**src/rtl/mem_bus_bridge.sv**
```systemverilog
// Bridges RV32I load/store requests onto a single-pulse memory bus with one outstanding transaction.
// Optional WAIT timeout with a DRAIN state is compiled in when MEM_BUS_TIMEOUT_EN is defined.
//
// state   | meaning
// --------+-----------------------------------------------------------
// S_IDLE  | ready for a new request
// S_ISSUE | one-cycle bus start pulse (skipped for an illegal funct3)
// S_WAIT  | waiting for the memory completion pulse
// S_RESP  | one-cycle response pulse to the requester
// S_DRAIN | after a timeout, swallow the late completion pulse (optional)
module mem_bus_bridge #(
    parameter int unsigned TIMEOUT_CYCLES = 1024
) (
    input  logic        i_clk,
    input  logic        i_rst_n,
    input  logic        i_req_valid,
    output logic        o_req_ready,
    input  logic        i_req_write,
    input  logic [2:0]  i_req_funct3,
    input  logic [31:0] i_req_addr,
    input  logic [31:0] i_req_wdata,
    output logic        o_rsp_valid,
    output logic [31:0] o_rsp_rdata,
    output logic        o_rsp_err,
    output logic [31:0] o_bus_data,
    output logic [31:0] o_bus_address,
    output logic        o_bus_DV,
    output logic [2:0]  o_bhw,
    output logic        o_write_notread,
    input  logic [31:0] i_bus_data,
    input  logic        i_bus_DV
);

    typedef enum logic [2:0] {
        S_IDLE,
        S_ISSUE,
        S_WAIT,
`ifdef MEM_BUS_TIMEOUT_EN
        S_DRAIN,
`endif
        S_RESP
    } state_t;

    state_t      state, state_nxt;
    logic [31:0] addr_q;
    logic [31:0] wdata_q;
    logic [2:0]  f3_q;
    logic        write_q;
    logic        legal_q;
    logic [2:0]  bhw_q;
    logic [31:0] rdata_q;
    logic        err_q;
    logic        accept;
    logic        req_legal;
`ifdef MEM_BUS_TIMEOUT_EN
    localparam int unsigned CNT_W = $clog2(TIMEOUT_CYCLES + 1);
    logic [CNT_W-1:0] wait_cnt;
    logic             timeout_q;
`endif

    assign accept = (state == S_IDLE) && i_req_valid;

    always_comb begin
        req_legal = 1'b0;
        if (i_req_write) begin
            req_legal = (i_req_funct3 == 3'd0) || (i_req_funct3 == 3'd1) || (i_req_funct3 == 3'd2);
        end else begin
            case (i_req_funct3)
                3'd0, 3'd1, 3'd2, 3'd4, 3'd5: req_legal = 1'b1;
                default:                      req_legal = 1'b0;
            endcase
        end
    end

    function automatic logic [31:0] extend_load(input logic [2:0] f3, input logic [31:0] d);
        case (f3)
            3'd0:    return {{24{d[7]}}, d[7:0]};
            3'd1:    return {{16{d[15]}}, d[15:0]};
            3'd4:    return {24'd0, d[7:0]};
            3'd5:    return {16'd0, d[15:0]};
            default: return d;
        endcase
    endfunction

    always_ff @(posedge i_clk or negedge i_rst_n) begin
        if (!i_rst_n) state <= S_IDLE;
        else          state <= state_nxt;
    end

    always_comb begin
        state_nxt = state;
        case (state)
            S_IDLE:  if (i_req_valid) state_nxt = S_ISSUE;
            S_ISSUE: state_nxt = legal_q ? S_WAIT : S_RESP;
            S_WAIT: begin
                if (i_bus_DV) state_nxt = S_RESP;
`ifdef MEM_BUS_TIMEOUT_EN
                else if (wait_cnt == '0) state_nxt = S_RESP;
`endif
            end
`ifdef MEM_BUS_TIMEOUT_EN
            S_RESP:  state_nxt = timeout_q ? S_DRAIN : S_IDLE;
            S_DRAIN: if (i_bus_DV) state_nxt = S_IDLE;
`else
            S_RESP:  state_nxt = S_IDLE;
`endif
            default: state_nxt = S_IDLE;
        endcase
    end

    // Bus fields are registered at acceptance so they stay stable through ISSUE.
    always_ff @(posedge i_clk or negedge i_rst_n) begin
        if (!i_rst_n) begin
            addr_q    <= '0;
            wdata_q   <= '0;
            f3_q      <= '0;
            write_q   <= 1'b0;
            legal_q   <= 1'b0;
            bhw_q     <= '0;
            rdata_q   <= '0;
            err_q     <= 1'b0;
`ifdef MEM_BUS_TIMEOUT_EN
            wait_cnt  <= '0;
            timeout_q <= 1'b0;
`endif
        end else begin
            if (accept) begin
                addr_q  <= i_req_addr;
                f3_q    <= i_req_funct3;
                write_q <= i_req_write;
                legal_q <= req_legal;
                rdata_q <= '0;
                err_q   <= 1'b0;
`ifdef MEM_BUS_TIMEOUT_EN
                timeout_q <= 1'b0;
`endif
                case (i_req_funct3[1:0])
                    2'd0:    bhw_q <= req_legal ? 3'd1 : 3'd0;
                    2'd1:    bhw_q <= req_legal ? 3'd2 : 3'd0;
                    2'd2:    bhw_q <= req_legal ? 3'd4 : 3'd0;
                    default: bhw_q <= 3'd0;
                endcase
                if (!i_req_write || !req_legal) wdata_q <= '0;
                else if (i_req_funct3 == 3'd0)  wdata_q <= {i_req_wdata[7:0], 24'd0};
                else if (i_req_funct3 == 3'd1)  wdata_q <= {i_req_wdata[15:0], 16'd0};
                else                            wdata_q <= i_req_wdata;
            end
            if (state == S_ISSUE) begin
                if (!legal_q) err_q <= 1'b1;
`ifdef MEM_BUS_TIMEOUT_EN
                wait_cnt <= CNT_W'(TIMEOUT_CYCLES - 1);
`endif
            end
            if (state == S_WAIT) begin
                if (i_bus_DV) begin
                    rdata_q <= write_q ? 32'd0 : extend_load(f3_q, i_bus_data);
                end
`ifdef MEM_BUS_TIMEOUT_EN
                else if (wait_cnt == '0) begin
                    err_q     <= 1'b1;
                    timeout_q <= 1'b1;
                end else begin
                    wait_cnt <= wait_cnt - 1'b1;
                end
`endif
            end
        end
    end

    assign o_req_ready     = (state == S_IDLE);
    assign o_bus_DV        = (state == S_ISSUE) && legal_q;
    assign o_rsp_valid     = (state == S_RESP);
    assign o_rsp_rdata     = rdata_q;
    assign o_rsp_err       = err_q;
    assign o_bus_data      = wdata_q;
    assign o_bus_address   = addr_q;
    assign o_bhw           = bhw_q;
    assign o_write_notread = write_q;

endmodule
```
**config.mk**
```make
export PLATFORM = asap7
export DESIGN_NAME = mem_bus_bridge
export DESIGN_NICKNAME = d
export VERILOG_FILES = /design/src/rtl/mem_bus_bridge.sv
export SDC_FILE = /design/constraint.sdc
export NUM_CORES = 1
export LEC_CHECK = 0
export BUFFER_PORTS_ARGS = -buffer_cell BUFx2_ASAP7_75t_R
export CAP_MARGIN = 20
export CORE_MARGIN = 0.5
export CORE_UTILIZATION = 56
export CORNER = TC
export DETAILED_ROUTE_END_ITERATION = 8
export PLACE_DENSITY = 0.85
export SKIP_LAST_GASP = 1
export SLEW_MARGIN = 20
export SYNTH_ARGS = -nofsm -noshare
export SYNTH_HDL_FRONTEND = slang
export SYNTH_SLANG_ARGS = --single-unit
```
**constraint.sdc**
```tcl
# times in ps, capacitances in fF
create_clock -name i_clk -period 410 [get_ports i_clk]
set_input_delay 82 -clock i_clk [delete_from_list [all_inputs] [get_ports i_clk]]
set_output_delay 82 -clock i_clk [all_outputs]
set_load 10 [all_outputs]
```
---- Word-level counts from Yosys, hierarchy flattened ----
Index checks and enable logic that the tools add are counted.
operators by class
  equality and inequality tests ........... 14
  muxes and demuxes ....................... 21
  reduce and logical (&&, ||, !) cells .... 13
operators with widths
  kind                                                                    count
  32-bit two-way mux                                                      7
  32-bit case mux with 4 select lines                                     1
  3-bit case mux with 3 select lines                                      2
  3-bit equality test (second input constant)                             4
  3-bit by 1-bit equality test with 1-bit output (second input constant)  3
  3-bit by 2-bit equality test with 1-bit output (second input constant)  3
  3-bit logical NOT                                                       3
  3-bit two-way mux                                                       3
  1-bit two-way mux                                                       7
  5-bit OR reduction                                                      1
  2-bit != test (second input constant)                                   2
  1-bit logical OR                                                        3
  2-bit by 1-bit equality test with 1-bit output (second input constant)  1
  2-bit equality test (second input constant)                             1
  1-bit logical AND                                                       2
  1-bit logical NOT                                                       2
  2-bit logical NOT                                                       1
  2-bit two-way mux                                                       1
  2-bit AND reduction                                                     1
word-level totals
  word-level logic and storage cells ...... 57
  bits of input ports ..................... 104
  flip-flop bits (word level) ............. 108

---- Logic depth before layout (Yosys ltp) ----
Gate-level depths: netlist of the first run.
  word-level depth ........................ 7
  mapped depth ............................ 6
  gate-level depth less buffers ........... 4

---- Worst setup path before layout of the first run ----
OpenSTA, ideal clock, no wires.
  path type ............................... reg-to-output
  start point ............................. reg state[0]
  end point ............................... out o_bus_DV
  data required time ...................... 328.0 ps
  arrival ................................. 155.8 ps
  cell stages (with the launch flop) ...... 4
  slack ................................... 172.2 ps
  cells stage by stage .................... DFFASRHQNx1 -> BUFx6f -> INVx1 -> AND3x1
between the ends
  word-level cells in the longest chain between the ends .. 2
RTL lines
  what                                            line  source
  start: declaration                              44    state_t state, state_nxt;
  start signal: assignment                        87    else state <= state_nxt;
  3-bit by 1-bit equality test with 1-bit output  171   assign o_bus_DV = (state == S_ISSUE) && legal_q;
  1-bit logical AND                               171
  end: declaration                                27    output logic o_bus_DV,
Every way passes these cells.

---- Worst setup path after layout of the first run ----
Ends and elaborated chain as after synthesis.

==> results summary, run 1 <==
The run finished with clean final reports. The final-report hold violation count came out at 0. The global-route wire length before repair came out at 2.62 mm.

The data arrival time of the critical path is 257 ps. The detailed placer's ending HPWL is 1.22 mm. The leakage power total came out at 0.0678 uW. The total overflow reported by the global router came out at 0. The remaining max-slew budget at the tightest pin is 30.4%. The design area is 97.6 um^2. The clock sink count came out at 107.

The final weighted congestion in routability-driven placement came out at 0.588. The final-stage net count is 910. The synthesis warning total is 1.

The worst setup path is of the reg2out kind. The post-synthesis sequential area ratio came out at 53.1%. The sum of negative setup slack came out at 0 ps.

STA classifies the critical path startpoint as a flop. The type of the most critical hold path is in2reg. Fill cells in the final layout number 692. The clock reaches the later pin of the worst-skew pair after 66 ps. Measured along the y axis, the die boundary spans 12.7 um.

The leading register cell type out of synthesis is DFFASRHQNx1. The post-detailed-route wirelength per cell came out at 1.81 um. In this run, the number of DRC markers left after iteration 0 of detailed routing was 169.

The clock-pin slew on the worst setup and hold paths is 30 ps. In this run the post-CTS setup repair buffer count came out at 0. The area of the core is 135 um^2. The per-cell via count in the routed design is 6.54. The synthesized cell area came out at 76.5 um^2. The cell with the most instances after synthesis is INVx1. The number of global-route vias before repair is 5608. The post-synthesis sequential element count is 107. Once layout is complete, the utilization of the core stands at 72.4%. The slew of the pin with the lowest slew margin came out at 223 ps. The share of flip-flops with an asynchronous set or reset is 100%.

Ranked by total cell area, the synthesized netlist is headed by DFFASRHQNx1, INVx1, AO21x1, AO22x2, AND2x2. Setup violations remaining at the end of the flow were counted as 0. The maximum ir drop on the vdd rail is 8.01 mV. The combined global-route utilization of all metal layers is 12.6%. The minimum clock period is 339 ps. Setup repair after global routing left no endpoint under its margin. The floorplan row count came out at 43. The biggest fanout along the worst timing path came out at 8. The sequential cell area in the final layout is 40.6 um^2. The root buffer cell is BUFx4. STA classifies the critical path endpoint as an output pin. The data required time of the worst path came out at 328 ps. The TritonCTS clock tree is done.

The leading area contributor after synthesis is DFFASRHQNx1. The total routed wirelength is 1.62 mm. The fraction of the cycle the final worst path needs came out at 82.6%. The detailed-route DRC error count is 0. The tool flagged a number of max-cap violations equal to 0. The number of different library cells used by synthesis comes to 30. The max-slew violation total from the final report is 0.

The worst slack at placement is 93.4 ps. The count of buffers inserted at the top-level ports is 207. For this run, the detailed router's first-pass iteration total came to 3. The power density relative to cell area is 15200 nW/um^2. The clock skew after layout came out at 4.68 ps. The via count of the routed design came out at 5859. Once the clock tree was built, the resizer swapped 0 gates to a different size. The setup slack after layout is 71.3 ps.

The total power draw came out at 1480 uW. Static timing analysis puts the maximum clock frequency at 2950 MHz. The die area came out at 161 um^2. Summing all placed instances gives a cell area of 96.0 um^2. The area added between synthesis and finish is 27.6%. In this run the count of I/O pins placed on the die edge is 208. The number of buffers between clock root and the deepest sink came out at 2. The initial cell density of the core is 56.7%. In this run the remaining antenna-violating nets after routing total 0.

The total clock buffers created by CTS is 9. The deepest level of the CTS H-tree came out at 3. The floorplan die width is 12.7 um.

The post-synthesis average cell area came out at 0.150 um^2. The count of hold-fix buffers inserted at cts came out at 0. The share of cells above drive strength 1 came out at 42.3%. The final antenna diode count is 0. The commonest cells after synthesis are INVx1, DFFASRHQNx1, AO21x1, AND2x2, AO22x2. In the final layout, the multi-input gates occupy 27.8 um^2. The pin count of the biggest net entering global routing came out at 56.

The fraction of synthesized cell area taken by the top area cell type is 53.1%. Synthesis handed over a netlist of 511 instances.
-- flip-flops by register name (all words and copies together) (netlist names) --
name             flops
legal_q              1
o_write_notread      1
o_bus_address       32
o_rsp_err            1
o_bhw                3
o_rsp_rdata         32
state                2
o_bus_data          32
f3_q                 3
-- kinds of logic (layout without fill, tap and decap cells) --
kind of cell,Yosys count,after routing,share of synthesized area (%)
buffers and inverters,142,335,10.5
DFF,107,107,53.1
and+or+nand+nor,100,100,12.0
xor gates and xnor gates,1,1,0.210
AOI/OAI and AO/OA,160,160,24.2
other,1,107,0.0572
-- through the flow --
stage	hold WS, ps	cells
floorplan	54.8	617
global placement	56.8	881
detailed placement	57.0	881
CTS	28.5	896
global route	23.2	896
finish	30.3	896
-- worst paths after layout --
path / startpoint / end / slack (ps) / cells past startpoint
worst max-delay path: state[0]$_DFFE_PN0P_ / o_bus_DV / 71 / 3
worst min-delay path: i_bus_data[0] / o_rsp_rdata[0]$_DFF_PN0_ / 30 / 2
worst max register to register: state[1]$_DFFE_PN0P_ / o_rsp_rdata[4]$_DFF_PN0_ / 89 / 4
worst min register to register: o_bhw[2]$_DFFE_PN0P_ / o_bhw[2]$_DFFE_PN0P_ / 55 / 1
max in group asynchronous: i_rst_n / state[0]$_DFFE_PN0P_ / 233 / 2
min in group asynchronous: i_rst_n / o_rsp_rdata[6]$_DFF_PN0_ / 35 / 1
-- where the power goes --
part	switching (uW)	internal (uW)	total, uW
sequential	51.3	398	450
combinational	607	263	871
clock	97.1	64.3	161
total	756	726	1480
-- routing by layer --
metal	vias up	wire [um]	share of wire (%)	track usage (%)
M4	127	232	14	4.77
M2	3083	538	33	29.3
M7	-	0	0	0
M6	0	0	0	0
M5	0	70	4.3	3.96
M1	2146	-	-	-
M3	503	778	48	24.4
-- cells in the final DEF (no fill, tap or decap), types with 2 or more instances in the layout --
| master | Yosys | layout |
|---|---|---|
| BUFx2 | 7 | 207 |
| AND2x2 | 40 | 40 |
| BUFx4 | 0 | 9 |
| AO21x2 | 13 | 13 |
| AND3x4 | 2 | 2 |
| AND3x1 | 25 | 25 |
| INVx3 | 0 | 2 |
| OA21x2 | 10 | 10 |
| OR4x1 | 2 | 2 |
| OA211x2 | 9 | 9 |
| NAND2x1 | 3 | 3 |
| TIEHIx1 | 1 | 107 |
| AO21x1 | 50 | 50 |
| BUFx10 | 0 | 2 |
| AO22x1 | 18 | 18 |
| NOR2x1 | 12 | 12 |
| OAI21x1 | 5 | 5 |
| OAI22x1 | 16 | 16 |
| DFFASRHQNx1 | 107 | 107 |
| INVx1 | 109 | 109 |
| AO22x2 | 30 | 30 |
| AOI21x1 | 9 | 9 |
| BUFx3 | 16 | 2 |
| OR3x1 | 3 | 3 |
| OR2x2 | 9 | 9 |
-- critical path: stages (launching register included) --
cell,delay [ps]
DFFASRHQNx1,97
INVx1,26
AND3x1,28
BUFx2,38
-- layout make-up --
cell class,count,area share (%)
clock buffers,12,1.40
clock inverters,3,0.269
inverters,110,4.98
multi-input cells,261,28.5
flip-flops and latches,107,41.6
well taps,86,2.57
tie cells,107,4.80
repair buffers,210,15.9
Power figures use the tool's default switching activity.
==> inputs of run 2 (changes only) <==
--- a/config.mk
+++ b/config.mk
@@ -5,13 +5,14 @@
 export SDC_FILE = /design/constraint.sdc
 export NUM_CORES = 1
 export LEC_CHECK = 0
+export ABC_AREA = 1
 export BUFFER_PORTS_ARGS = -buffer_cell BUFx2_ASAP7_75t_R
 export CAP_MARGIN = 20
 export CORE_MARGIN = 0.5
-export CORE_UTILIZATION = 56
+export CORE_UTILIZATION = 52
 export CORNER = TC
 export DETAILED_ROUTE_END_ITERATION = 8
-export PLACE_DENSITY = 0.85
+export PLACE_DENSITY = 0.79
 export SKIP_LAST_GASP = 1
 export SLEW_MARGIN = 20
 export SYNTH_ARGS = -nofsm -noshare
==> constraint.sdc (replaced) <==
# times in ps, capacitances in fF
create_clock -name i_clk -period 330 [get_ports i_clk]
set_input_delay 66 -clock i_clk [delete_from_list [all_inputs] [get_ports i_clk]]
set_output_delay 66 -clock i_clk [all_outputs]
set_load 10 [all_outputs]
==> run 2 against run 1 <==
Against the previous run:
- wire length increased by 4.2%
- clock-buffer cell count decreased by 2
- synthesized area increased by 6.3%
- total power increased by 53%
- core utilization decreased by 5.0 points
- flip-flop and latch count unchanged
- largest cell class unchanged
- worst hold slack got worse by 28 ps
- register-to-register slack got worse by 41 ps
- clock skew decreased by 0.29 ps
- cell count increased by 10%
- combinational power increased by 60%
==> results summary, run 2 <==
The run finished with clean final reports. The total routed wirelength was 1.69 mm (+4.2%). The type of the most critical hold path is in2async.

The post-synthesis sequential element count is 107 (unchanged). The leading area contributor after synthesis is DFFASRHQNx1. The post-synthesis average cell area came out at 0.139 um^2 (-7.3%). The slew of the pin with the lowest slew margin is 153 ps (-70.1 ps).

The data required time of the worst path is 264 ps (-64 ps). The count of hold-fix buffers inserted at cts came out at 0 (unchanged). The final antenna diode count is 0 (unchanged). The final-report hold violation count was 0 (unchanged). The clock sink count is 107 (unchanged).

The area added between synthesis and finish is 27.9%. Static timing analysis puts the maximum clock frequency at 3190 MHz. The count of endpoints failing setup in the final report came out at 0 (unchanged). The number of maximum-capacitance constraint violations is 0 (unchanged). The placed standard-cell area came out at 102 um^2 (+6.5%). The clock-pin slew on the worst setup and hold paths came to 32 ps (+2 ps). The combined global-route utilization of all metal layers is 11.6% (-0.98 points).

In this run the critical register-to-register path is captured at f3_q[0]$_DFFE_PN0P_. The critical path class is reg2out. The fraction of the cycle the final worst path needs came out at 95.1%. The data arrival time of the critical path came out at 248 ps (-9 ps). The startpoint of the worst setup timing path is state[0]$_DFFE_PN0P_.

The sum of negative setup slack was 0 ps (unchanged). The worst-case reg-to-reg path depth is 5 (+1). The count of unique library cells instantiated by Yosys is 25 (-17%).

The buffer count from post-CTS setup fixing is 0 (unchanged). The final weighted congestion in routability-driven placement came out at 0.591 (+0.46%). Setup repair after global routing left no endpoint under its margin. The library cell used most frequently in the layout, excluding fill and tap cells, is BUFx2. The final-stage net count came out at 997 (+9.6%). The clock insertion delay at the later pin of the skew report came to 67 ps (about the same). The design area came to 104 um^2 (+6.5%).

The number of cells in the design after placement came out at 974 (+11%). The number of gates resized after CTS is 0 (unchanged). The overall die height is 13.5 um (+6.4%).

The die area is 182 um^2 (+13%). The leading register cell type out of synthesis is DFFASRHQNx1. The type of destination of the critical path is an output pin.

The filler-free cell count of the finished design is 990 (+10%). The power density relative to cell area came out at 21900 nW/um^2 (+44%). The worst setup path is launched from a flop. The biggest fanout along the worst timing path came out at 5 (-3). The detailed-route DRC error count came out at 0 (unchanged).

By area the synthesized netlist is led by DFFASRHQNx1, INVx1, NOR2x1, NAND2x1, OAI21x1. The per-cell via count in the routed design is 6.19 (-5.3%). The pin count of the biggest net entering global routing is 64 (+14%). The leakage power total is 0.0677 uW (-0.19%).

The max-slew violation total from the final report is 0 (unchanged). The total clock buffers created by CTS was 9 (unchanged). The filler cell count came out at 837 (+21%).

The number of buffers between clock root and the deepest sink is 2 (unchanged). The area of the core was 154 um^2 (+14%). The initial cell density of the core came to 52.7% (-4.0 points). The number of violations reported at the end of detailed-routing iteration 0 came out at 110 (-35%). The share of flip-flops with an asynchronous set or reset came out at 100% (unchanged). TritonCTS built the clock tree. The startpoint identified for the worst register-to-register timing path is state[1]$_DFFE_PN0P_. The maximum ir drop on the vdd rail is 5.70 mV (-29%). By count the netlist is led by INVx1, DFFASRHQNx1, NOR2x1, NAND2x1, AO21x1. The worst path needs 314 ps of the cycle, external delays included. The via count of the routed design is 6130 (+4.6%). The total overflow reported by the global router is 0 (unchanged).

The remaining number of nets flagged by the antenna check after routing is 0 (unchanged). INVx1 is the most common cell in the netlist. The post-synthesis sequential area ratio came out at 49.9% (-3.1 points). The number of global-route vias before repair came out at 5792 (+3.3%).

The deepest level of the CTS H-tree was 3 (unchanged). The number of search-and-repair iterations in the first detailed-routing pass came out at 3 (unchanged). The count of buffers inserted at the top-level ports came out at 207 (unchanged). In this run the clock root is driven by a BUFx4. The number of instances in the synthesized netlist came out at 586 (+15%). The fraction of synthesized cell area taken by the top area cell type came to 49.9% (-3.1 points). The synthesized cell area is 81.3 um^2 (+6.3%). The final core utilization came to 67.4% (-5.0 points). The floorplan row count came out at 46 (+7.0%). The synthesis warning total came out at 1 (unchanged). The global-route wire length before repair is 2.70 mm (+3.2%).

The detailed placer's ending HPWL came out at 1.31 mm (+7.4%). The count of boundary I/O pins came to 208 (unchanged). The post-detailed-route wirelength per cell is 1.71 um (-5.7%). The share of cells above drive strength 1 came out at 28.5% (-14 points). The floorplan die width is 13.5 um (+6.4%). The top cell types in the final layout, fill and taps aside, are BUFx2, INVx1, DFFASRHQNx1, TIEHIx1, NOR2x1. The remaining max-slew budget at the tightest pin is 52.3% (+22 points). The clock skew after layout is 4.39 ps (-0.287 ps).

The reg-to-reg setup timing slack is 47 ps (-41 ps).
-- run 2: per-stage QoR --
| step | hold slack (ps) | worst slack (ps) | power [uW] |
|---|---|---|---|
| 6_report | 2.82 | 16.1 | 2270 |
| 5_1_grt | 2.28 | 5.53 | 2340 |
| 4_1_cts | 6.11 | 14.1 | 2280 |
| 3_5_place_dp | 56.7 | 54.2 | 2080 |
| 3_3_place_gp | 55.6 | 57.7 | 2070 |
| 2_1_floorplan | 44.8 | 80.1 | 1820 |
-- run 2: worst max path at each step --
stage | end | cells past startpoint | slack (ps)
detailed placement | o_rsp_rdata[20]$_DFF_PN0_ | 6 | 54
CTS | o_bus_DV | 3 | 14
global placement | f3_q[0]$_DFFE_PN0P_ | 5 | 58
floorplan | o_bus_data[22]$_DFFE_PN0P_ | 6 | 80
global route | o_bus_DV | 3 | 6
finish | o_bus_DV | 3 | 16
-- run 2: cells by family (layout without fill, tap and decap cells) --
| family | count (synthesis) | count (layout) | share of synthesized area (%) |
|---|---|---|---|
| AO/OA/AOI/OAI | 159 | 159 | 21.7 |
| buffers and inverters | 166 | 372 | 11.0 |
| flip-flops | 107 | 107 | 49.9 |
| other | 1 | 107 | 0.0538 |
| AND/OR/NAND/NOR | 153 | 153 | 17.3 |
-- run 2: metal layers --
layer / vias up / wire, um / GRT usage (%)
M4: 131 / 190 / 3.32
M2: 3241 / 586 / 26.7
M7: - / 0 / 0
M3: 462 / 824 / 23.1
M1: 2296 / - / -
M5: 0 / 88 / 4.26
M6: 0 / 0 / 0
-- run 2: where the power goes --
part	internal [uW]	switching [uW]	leakage [uW]
clock network	63.7	136	0.00187
logic	379	1010	0.0488
registers	572	106	0.0170
total	1020	1260	0.0677
-- run 2: critical path: stages (launching register included) --
cell         delay (ps)
DFFASRHQNx1          86
INVx1                27
AND3x1               28
BUFx2                38
-- run 2: cell type report --
type                            instances  area [um^2]  area share [%]
Sequential cell                       107         40.6            39.0
Multi-Input combinational cell        312         31.7            30.5
Clock inverter                          6        0.802           0.771
Timing Repair Buffer                  218         16.4            15.8
Tap cell                               92         2.68            2.58
Inverter                              138         6.09            5.86
Clock buffer                           10        0.991           0.954
Tie cell                              107         4.68            4.50
==> inputs of run 3 (changes only) <==
--- a/config.mk
+++ b/config.mk
@@ -12,7 +12,7 @@
 export CORE_UTILIZATION = 52
 export CORNER = TC
 export DETAILED_ROUTE_END_ITERATION = 8
-export PLACE_DENSITY = 0.79
+export PLACE_DENSITY = 0.93
 export SKIP_LAST_GASP = 1
 export SLEW_MARGIN = 20
 export SYNTH_ARGS = -nofsm -noshare
==> run 3 against run 2 <==
Against the previous run:
- critical path type is now reg2reg
- worst setup slack got worse by 23 ps
- critical path depth rose by 3
- the flow now finishes with violations (setup timing)
- maximum frequency fell by 6.9%
- wire length fell by 1.7%
- global-route usage fell by 0.25 points
- core utilization rose by 0.51 points
- largest power group unchanged
- final area rose by 0.76%
- clock power rose by 6%
==> results summary, run 3 (synthesis results as in run 2) <==
The run finished, with violations left. The final reports fail on setup timing. The max-slew violation total from the final report came out at 0 (unchanged). The root buffer cell is BUFx4.

The per-cell via count in the routed design came to 6.16 (-0.50%). The power density relative to cell area came to 22000 nW/um^2 (+0.55%). The count of buffers inserted at the top-level ports is 207 (unchanged). The clock sink count came out at 107 (unchanged).

The worst-case reg-to-reg path depth came out at 6 (+1). The net switching fraction of the power was 54.4% (-0.88 points). The area of the core came out at 154 um^2 (unchanged).

The part of the total power dissipated in sequential elements is 29.4% (-0.5 points). The total internal power came out at 1050 uW (+3.3%). The clock skew after layout came to 4.66 ps (+0.262 ps).

The final-report hold violation count came to 0 (unchanged). The overall die height came to 13.5 um (unchanged). The total clock buffers created by CTS is 9 (unchanged). The deepest level of the CTS H-tree came out at 3 (unchanged).

In the layout the commonest cells are BUFx2, INVx1, DFFASRHQNx1, TIEHIx1, NOR2x1. The area growth from synthesis to layout is 28.9%. The number of cells in the design after placement came out at 973 (-0.10%). The count of hold-fix buffers inserted at cts was 0 (unchanged). Counting stages on the worst path, the most repeated cell is NOR2x1. The part of the total power dissipated in combinational logic came to 61.5% (about the same). The final antenna diode count is 0 (unchanged). The number of gates resized after CTS came to 0 (unchanged).

The post-detailed-route wirelength per cell is 1.67 um (-2.1%). The count of boundary I/O pins came to 208 (unchanged). The pin count of the biggest net entering global routing was 92 (+44%). The tightest min-delay check is of the in2async type.

The floorplan row count is 46 (unchanged). The slew of the pin with the lowest slew margin is 161 ps (+7.87 ps). The number of search-and-repair iterations in the first detailed-routing pass is 4 (+1).

The number of violations reported at the end of detailed-routing iteration 0 came out at 137 (+25%). The total power draw was 2300 uW (+1.3%). The die area came out at 182 um^2 (unchanged). The longest individual stage delay on the worst path is 82 ps (-4 ps).

The maximum ir drop on the vdd rail is 4.43 mV (-22%). The data required time of the worst path came out at 379 ps (+115 ps). The leakage power total came out at 0.0692 uW (+2.2%). The type of origin of the critical path is a flop.

The detailed-route DRC error count is 0 (unchanged). The remaining number of nets flagged by the antenna check after routing is 0 (unchanged). The buffer count from post-CTS setup fixing is 0 (unchanged). The critical path is of the reg2reg type. The clock insertion delay at the later pin of the skew report is 66 ps (about the same). The final weighted congestion in routability-driven placement is 0.599 (+1.3%).

The setup slack after layout is -7.17 ps (-23.2 ps). The global-route wire length before repair is 2.66 mm (-1.5%). The startpoint of the worst setup timing path is state[1]$_DFFE_PN0P_.

STA classifies the critical path endpoint as a flop. The count of endpoints failing setup in the final report is 13 (+13). The minimum clock period came out at 337 ps (+23.2 ps). The worst slack at placement came out at 27.7 ps (-26.5 ps).

The fraction of the cycle the final worst path needs is 102% (+7.0 points). The remaining max-slew budget at the tightest pin came out at 49.8% (-2.5 points). The highest attainable clock frequency was 2970 MHz (-6.9%). The clock network power share is 9.1% (+0.3 points). The number of buffers between clock root and the deepest sink is 2 (unchanged). The net switching power figure came out at 1250 uW (-0.30%). The combined global-route utilization of all metal layers is 11.4% (-0.25 points). The via count of the routed design is 6124 (-0.098%). The most common cell after layout, fill and taps aside is BUFx2. The reg-to-reg setup timing slack came out at -7 ps (-55 ps). The final-stage net count came out at 1001 (+0.40%).

The number of maximum-capacitance constraint violations came out at 0 (unchanged). The floorplan die width is 13.5 um (unchanged). The total overflow reported by the global router came out at 0 (unchanged). The data arrival time of the critical path is 387 ps (+139 ps). The total routed wirelength came out at 1.66 mm (-1.7%). The largest individual stage delay along the critical path comes from the cell DFFASRHQNx1.

The share of cells above drive strength 1 is 28.8% (+0.32 points). The startpoint identified for the worst register-to-register timing path is state[1]$_DFFE_PN0P_. The filler cell count was 772 (-7.8%). The initial cell density of the core came to 52.7% (unchanged). The endpoint identified for the worst register-to-register timing path is o_bus_address[31]$_DFFE_PN0P_. TritonCTS built the clock tree. The number of global-route vias before repair is 5783 (-0.16%). The biggest fanout along the worst timing path is 66 (+61). The clock-pin slew on the worst setup and hold paths came to 30 ps (-2 ps). The detailed placer's ending HPWL is 1.27 mm (-2.6%). Traced cell by cell, the critical path runs through NAND2x2, NOR2x1, BUFx6f, BUFx24, NOR2x1, AO21x1. The filler-free cell count of the finished design is 994 (+0.40%).
run 3: routing by layer:
layer  share of wire, %  track usage, %  routed length, um  up-vias
M1                    -               -                  -     2304
M2                   34            27.1                563     3169
M3                   47            21.5                774      524
M4                   14            3.19                227      127
M5                  5.7            4.59                 95        0
M6                    0               0                  0        0
M7                    0               0                  0        -
run 3: area by class of cell:
class / count / area [um^2] / share of cell area [%]
flip-flops and latches: 107 / 40.6 / 38.7
repair buffers: 222 / 17.1 / 16.3
multi-input cells: 312 / 31.7 / 30.3
tie cells: 107 / 4.68 / 4.47
clock inverters: 4 / 0.598 / 0.571
clock buffers: 12 / 1.34 / 1.28
inverters: 138 / 6.09 / 5.82
well taps: 92 / 2.68 / 2.56
run 3: worst max-delay path, delay by kind of cell, from the launching register on:
kind	cells	cell delay [ps]
flops	1	82
simple gates	3	78
buf+inv	2	82
compound gates	1	21
run 3: worst max path at each step:
stage,end
finish,o_bus_address[31]$_DFFE_PN0P_
global route,o_bus_address[26]$_DFFE_PN0P_
detailed placement,f3_q[0]$_DFFE_PN0P_
floorplan,o_bus_data[22]$_DFFE_PN0P_
CTS,o_bus_DV
global placement,f3_q[0]$_DFFE_PN0P_
run 3: through the flow:
| stage | TNS, ps | hold slack [ps] | utilization [%] | cell area, um^2 |
|---|---|---|---|---|
| floorplan | 0 | 44.8 | - | 85.9 |
| global placement | 0 | 55.3 | 66.1 | 102 |
| detailed placement | 0 | 55.6 | 66.1 | 102 |
| CTS | 0 | 11.1 | 67.4 | 104 |
| global route | -1.61 | 8.35 | 67.9 | 105 |
| finish | -66.4 | 8.47 | 67.9 | 105 |
run 3: power groups by stage:
stage / combinational [uW] / clock [uW] / sequential, uW
finish: 1410 / 210 / 677
global route: 1460 / 222 / 686
CTS: 1400 / 212 / 679
detailed placement: 1390 / 0 / 690
global placement: 1380 / 0 / 689
floorplan: 1150 / 0 / 674
